File: src/rtl/temp_pwm_gen.sv
// Temperature code capture from a ramp-counter/comparator pair, plus a PWM output whose duty
// follows the code. Define TEMP_PWM_AVG_EN to drive duty from a 4-code moving average.
`timescale 1ns/1ps
module temp_pwm_gen (
  input  logic       clk,
  input  logic       reset,
  input  logic [7:0] b,
  input  logic       cmp,
  output logic [7:0] code,
  output logic       code_valid,
  output logic       ovf,
  output logic       pwm
);

  typedef enum logic [1:0] {StIdle, StArmed, StTripped} state_e;

  state_e     state_q, state_d;
  logic       cmp_meta_q, cmp_s_q, cmp_d_q;
  logic [7:0] prev_b_q;
  logic [7:0] cap_q, cap_d;
  logic [7:0] code_q, duty_q, duty_new;
  logic       ovf_q, code_valid_q, pwm_q;
  logic       trip, wrap;
  logic       publish, pub_ovf;
  logic [7:0] pub_code;

  assign trip = cmp_s_q & ~cmp_d_q;
  assign wrap = (prev_b_q == 8'hFF) && (b == 8'h00);

  always_comb begin
    state_d  = state_q;
    cap_d    = cap_q;
    publish  = 1'b0;
    pub_code = 8'h00;
    pub_ovf  = 1'b0;
    unique case (state_q)
      StIdle: begin
        // First wrap only marks the start of a full measurement period.
        if (wrap) state_d = StArmed;
      end
      StArmed: begin
        if (wrap) begin
          publish  = 1'b1;
          pub_code = 8'hFF;
          pub_ovf  = 1'b1;
        end else if (trip) begin
          cap_d   = b;
          state_d = StTripped;
        end
      end
      StTripped: begin
        if (wrap) begin
          publish  = 1'b1;
          pub_code = cap_q;
          state_d  = StArmed;
        end
      end
      default: state_d = StIdle;
    endcase
  end

`ifdef TEMP_PWM_AVG_EN
  logic [3:0][7:0] hist_q;
  logic [9:0]      sum_q, sum_d;

  // Running sum of the last four published codes; hist_q[3] is the oldest.
  assign sum_d    = sum_q - {2'b00, hist_q[3]} + {2'b00, pub_code};
  assign duty_new = sum_d[9:2];

  always_ff @(posedge clk or negedge reset) begin
    if (!reset) begin
      hist_q <= '0;
      sum_q  <= '0;
    end else if (publish) begin
      hist_q <= {hist_q[2:0], pub_code};
      sum_q  <= sum_d;
    end
  end
`else
  assign duty_new = pub_code;
`endif

  always_ff @(posedge clk or negedge reset) begin
    if (!reset) begin
      state_q      <= StIdle;
      cmp_meta_q   <= 1'b0;
      cmp_s_q      <= 1'b0;
      cmp_d_q      <= 1'b0;
      prev_b_q     <= 8'h00;
      cap_q        <= 8'h00;
      code_q       <= 8'h00;
      ovf_q        <= 1'b0;
      code_valid_q <= 1'b0;
      duty_q       <= 8'h00;
      pwm_q        <= 1'b0;
    end else begin
      state_q      <= state_d;
      cmp_meta_q   <= cmp;
      cmp_s_q      <= cmp_meta_q;
      cmp_d_q      <= cmp_s_q;
      prev_b_q     <= b;
      cap_q        <= cap_d;
      code_valid_q <= publish;
      if (publish) begin
        code_q <= pub_code;
        ovf_q  <= pub_ovf;
        duty_q <= duty_new;
      end
      // Compares against the duty in force before this edge, so a new duty starts at b=1.
      pwm_q <= (b < duty_q);
    end
  end

  assign code       = code_q;
  assign code_valid = code_valid_q;
  assign ovf        = ovf_q;
  assign pwm        = pwm_q;

endmodule

File: config.mk
export PLATFORM = asap7
export DESIGN_NAME = temp_pwm_gen
export DESIGN_NICKNAME = d
export VERILOG_FILES = /design/src/rtl/temp_pwm_gen.sv
export SDC_FILE = /design/constraint.sdc
export NUM_CORES = 1
export LEC_CHECK = 0
export BUFFER_PORTS_ARGS = -buffer_cell BUFx4_ASAP7_75t_R
export CORE_MARGIN = 2.5
export CORE_UTILIZATION = 45
export CORNER = BC
export CTS_CLUSTER_DIAMETER = 40
export DETAILED_ROUTE_END_ITERATION = 6
export MAX_ROUTING_LAYER = M5
export PLACE_DENSITY = 0.78
export SYNTH_ARGS = -nofsm -noshare
export SYNTH_HDL_FRONTEND = slang
export SYNTH_SLANG_ARGS = --single-unit
export TNS_END_PERCENT = 100
File: constraint.sdc
# times in ps, capacitances in fF
create_clock -name clk -period 200 [get_ports clk]
set_clock_uncertainty 15 [all_clocks]
set_input_delay 50 -clock clk [delete_from_list [all_inputs] [get_ports clk]]
set_output_delay 50 -clock clk [all_outputs]
set_load 0.5 [all_outputs]
[After elaboration in Yosys (flattened, before gate mapping)]
Index checks and enable logic that the tools add are counted.
Storage, ports and cells
  memories: 0
  memory bits (writable): 0
  output and inout port bits: 11
  input bits: 11
  bits in latches: 0
  register bits after elaboration: 32
  bits in read-only memories: 0
Cells by class
  div/mod/pow operators: 0
  multipliers: 0
  magnitude comparators: 1
  multiplexer cells: 10
  bitwise gates (word level): 3
  reductions and logical operators: 7
  add/sub/neg operators: 0
  shift operators: 0
  equal/unequal tests: 6
Operators with widths (count)
  2-to-1 mux 8 bit: 2
  one-hot mux 8 bit (2 select lines): 1
  == test 8 bit, second input constant: 1
  logical NOT 8 bit: 1
  < comparator 8 bit: 1
  2-to-1 mux 2 bit: 3
  AND reduction 3 bit: 2
  inequality test 2 bit, second input constant: 2
  one-hot mux 2 bit (2 select lines): 1
  OR reduction 2 bit: 2
  2-to-1 mux 1 bit: 3
  == test 2 x 1 -> 1 bit, second input constant: 1
  == test 2 bit, second input constant: 1
  logical NOT 2 bit: 1
  inequality test 2 x 1 -> 1 bit, second input constant: 1
  inverter 1 bit: 2
  bitwise AND 1 bit: 1
  logical AND 1 bit: 1

[Longest topological paths before layout]
  depth after elaboration: 5
  mapped depth: 7
  gate-level depth less buffers: 4

[Least setup slack after synthesis]
Ideal clock, no wire load.
  kind: register to register
  start point: reg state_q[1]
  end point: reg cap_q[0]
  arrival: 148.0 ps
  stages on the path, launching flop included: 8
  path slack: 21.7 ps
  path through: DFFASRHQNx1 > BUFx6f > INVx3 > OR4x1 > BUFx6f > AO21x1 > BUFx6f > AOI21x1
On the way
  longest elaborated chain between the ends: 2
Ends and longest elaborated chain
  start, declared: line 17  | state_e state_q, state_d;
  start signal, assigned: line 85  | state_q <= StIdle;
  start signal, assigned: line 97  | state_q <= state_d;
  == test 2 x 1 -> 1 bit: line 36  | unique case (state_q)
  AND reduction 3 bit (no line)
  end signal, assigned: line 102  | cap_q <= cap_d;
  end, declared: line 20  | logic [7:0] cap_q, cap_d;
Every way passes these cells.
A chain may end at the register's enable or synchronous reset.

==> out/metrics.cfg <==
[timing]
fmax_mhz=5270
rsz0062_at_grt=false
setup_viol=0
fin_crit_sh_pct=94.9
setup_tns_ps=0
maxSlewViolCount=0
max_slew_margin_pct=80.5
tightest_slew_ps=62.4
hold_viol=0
fin_crit_ps=190

[yosys]
ys_seq_area_share_pct=52.6
yosysWarnings=1
synth_ff_type=DFFASRHQNx1
syn-cell-area_um2=23.1
synth_area_per_cell_um2=0.172
synth_common_cells=DFFASRHQNx1, AND3x1, INVx1, AOI211x1, AOI21x1
yosysMostFrequentCell=DFFASRHQNx1
yosysTopAreaCellShare_pct=52.6
synth.distinct_cells=27
synth_seq_cells=32
async_flop_share_pct=100
synth.area.top_cells=DFFASRHQNx1, AOI211x1, AOI221x1
synthCells=134
yosys.area.top_type=DFFASRHQNx1

[placement]
numPortBuffers=21
place_congestion=0.638
hpwl_um=356

[cts]
clk_pin_slew_worst_paths_ps=23
h-tree-depth=2
clockBufferDepth=2
numCtsBuffers=5
post-cts-setup-buffers=0
root_buffer=BUFx2
cts.sinks=32
cts_tree=built
clk_latency_ps=37

[setup_path]
cp_max_fo=5
reg2reg_setup_slack_ps=23
cp.buffers_inverters=2
path_delay_family=flip-flops
critPathCaptureType=primary output
crit_chain=INVx1 > BUFx4
r2r_start=prev_b_q[5]
cpPeakStageDelay_ps=57
worst_setup_path_start_kind=register
critPathKind=register to primary output
crit_arrival_ps=125
slowest_stage=DFFASRHQNx1
required_ps=135
crit_path_start=duty_q[6]

[pwr]
power.density_nw_per_um2=14900
p_sw_share_pct=30.3
pwr-share-seq_pct=46.6
p_leak_nw=13.5
p_int_uw=307
p_sw_uw=134
power_uw=441
ir_drop_uv=3330
power_frac_clock_pct=35.8
pwr-share-comb_pct=17.6

[run]
maxCapViolCount=0

[die]
fp.dieH_um=12.2
die_w_um=12.2
io_pins=22
dieArea_um2=148
start_util_pct=48.3
rows=25
core_um2=47.7

[drt]
first_pass_iters=2
wire_per_inst_um=1.76
routed_wl_um=443
avgViaCountPerCell=6.10
drt_iter0_drc=22
drc_errors=0
via_count=1536
ant_nets=0

[global_routing]
grt_max_degree=33
grt_first_pass_wirelength_um=723
gr-total-overflow=0
grt_use_total_pct=4.91
grt_pass1_vias=1422

[finish]
finish.net_count=212
drive_above_1_share_pct=31.2
antenna_cells=0
area_delta_synth_final_pct=28.3

[outcome]
outcome=finished clean

[hold_path]
min_path_type=primary input to async pin

## sequential cells by signal, summed over array words and instances (netlist names)
signal      flops
cap_q           8
cmp_meta_q      1
code_valid      1
state_q         2
prev_b_q        8
pwm             1
duty_q          8
cmp_s_q         1
cmp_d_q         1
ovf             1
## path summary, 6_finish.rpt
kind	to	depth (start not counted)
setup reg to reg	duty_q[7]	5
hold reg to reg	cmp_s_q	1
setup / recovery	code[6]	2
max in group asynchronous	duty_q[7]	1
hold / removal	cmp_meta_q	1
min in group clk	cmp_meta_q	2
## timing repair
| action | in CTS | in global routing |
|---|---|---|
| hold endpoints to repair | 1 | 3 |
| hold buffers | 1 | 3 |
| gates resized for setup | 0 | 0 |
## power by group through the flow
stage / combinational [mW] / sequential, mW / clock [mW]
after floorplan: 0.0540 / 0.208 / 0
after global placement: 0.0748 / 0.210 / 0
after detailed placement: 0.0760 / 0.211 / 0
after CTS: 0.0765 / 0.205 / 0.161
after global routing: 0.0815 / 0.206 / 0.167
final: 0.0778 / 0.205 / 0.158
## layout make-up
class                   count  area, µm²
fillers                   218       18.2
flip-flops and latches     32       12.1
multi-input cells          76       9.26
repair buffers             38       3.86
well taps                  50       1.46
tie cells                  32       1.40
inverters                  16      0.729
clock buffers               7      0.671
clock inverters             1     0.0729
## routing by layer
metal | global-route usage, % | vias to the layer above | routed length (µm)
M1 | - | 579 | -
M2 | 8.15 | 859 | 165
M3 | 7.65 | 86 | 228
M4 | 1.26 | 12 | 39
M5 | 1.20 | 0 | 8
M6 | - | 0 | 0
M7 | - | - | 0
## through the flow
step                util [%]  instances  setup WS (ps)  hold WS, ps  instance area, µm²
detailed placement      59.8        240          0.964         16.8                28.5
floorplan                  -        165           21.7         15.8                24.4
CTS                     61.5        249           9.79         1.24                29.4
global placement        59.8        240           1.48         16.4                28.5
global route            62.0        252           3.76         3.07                29.6
finish                  62.0        252           10.1         4.12                29.6
## cells in the final DEF, fill, tap and decap left out, types with 7 or more instances in the layout
cell	instances
DFFASRHQNx1	32
TIEHIx1	32
BUFx4	21
AND3x1	16
INVx1	15
AOI21x1	10
AOI211x1	10
BUFx2	10
BUFx3	8
AOI221x1	7
## logic make-up (layout without fill, tap and decap cells)
group	count (synthesis)	after routing	synth area share [%]
AOI/OAI and AO/OA	38	38	24.5
and+or+nand+nor	35	35	13.7
DFF	32	32	52.6
buffers and inverters	25	62	7.08
xor gates and xnor gates	2	2	1.39
adders and majority gates	1	1	0.569
other	1	32	0.190
Note: power is estimated with default switching activity, not from simulation.
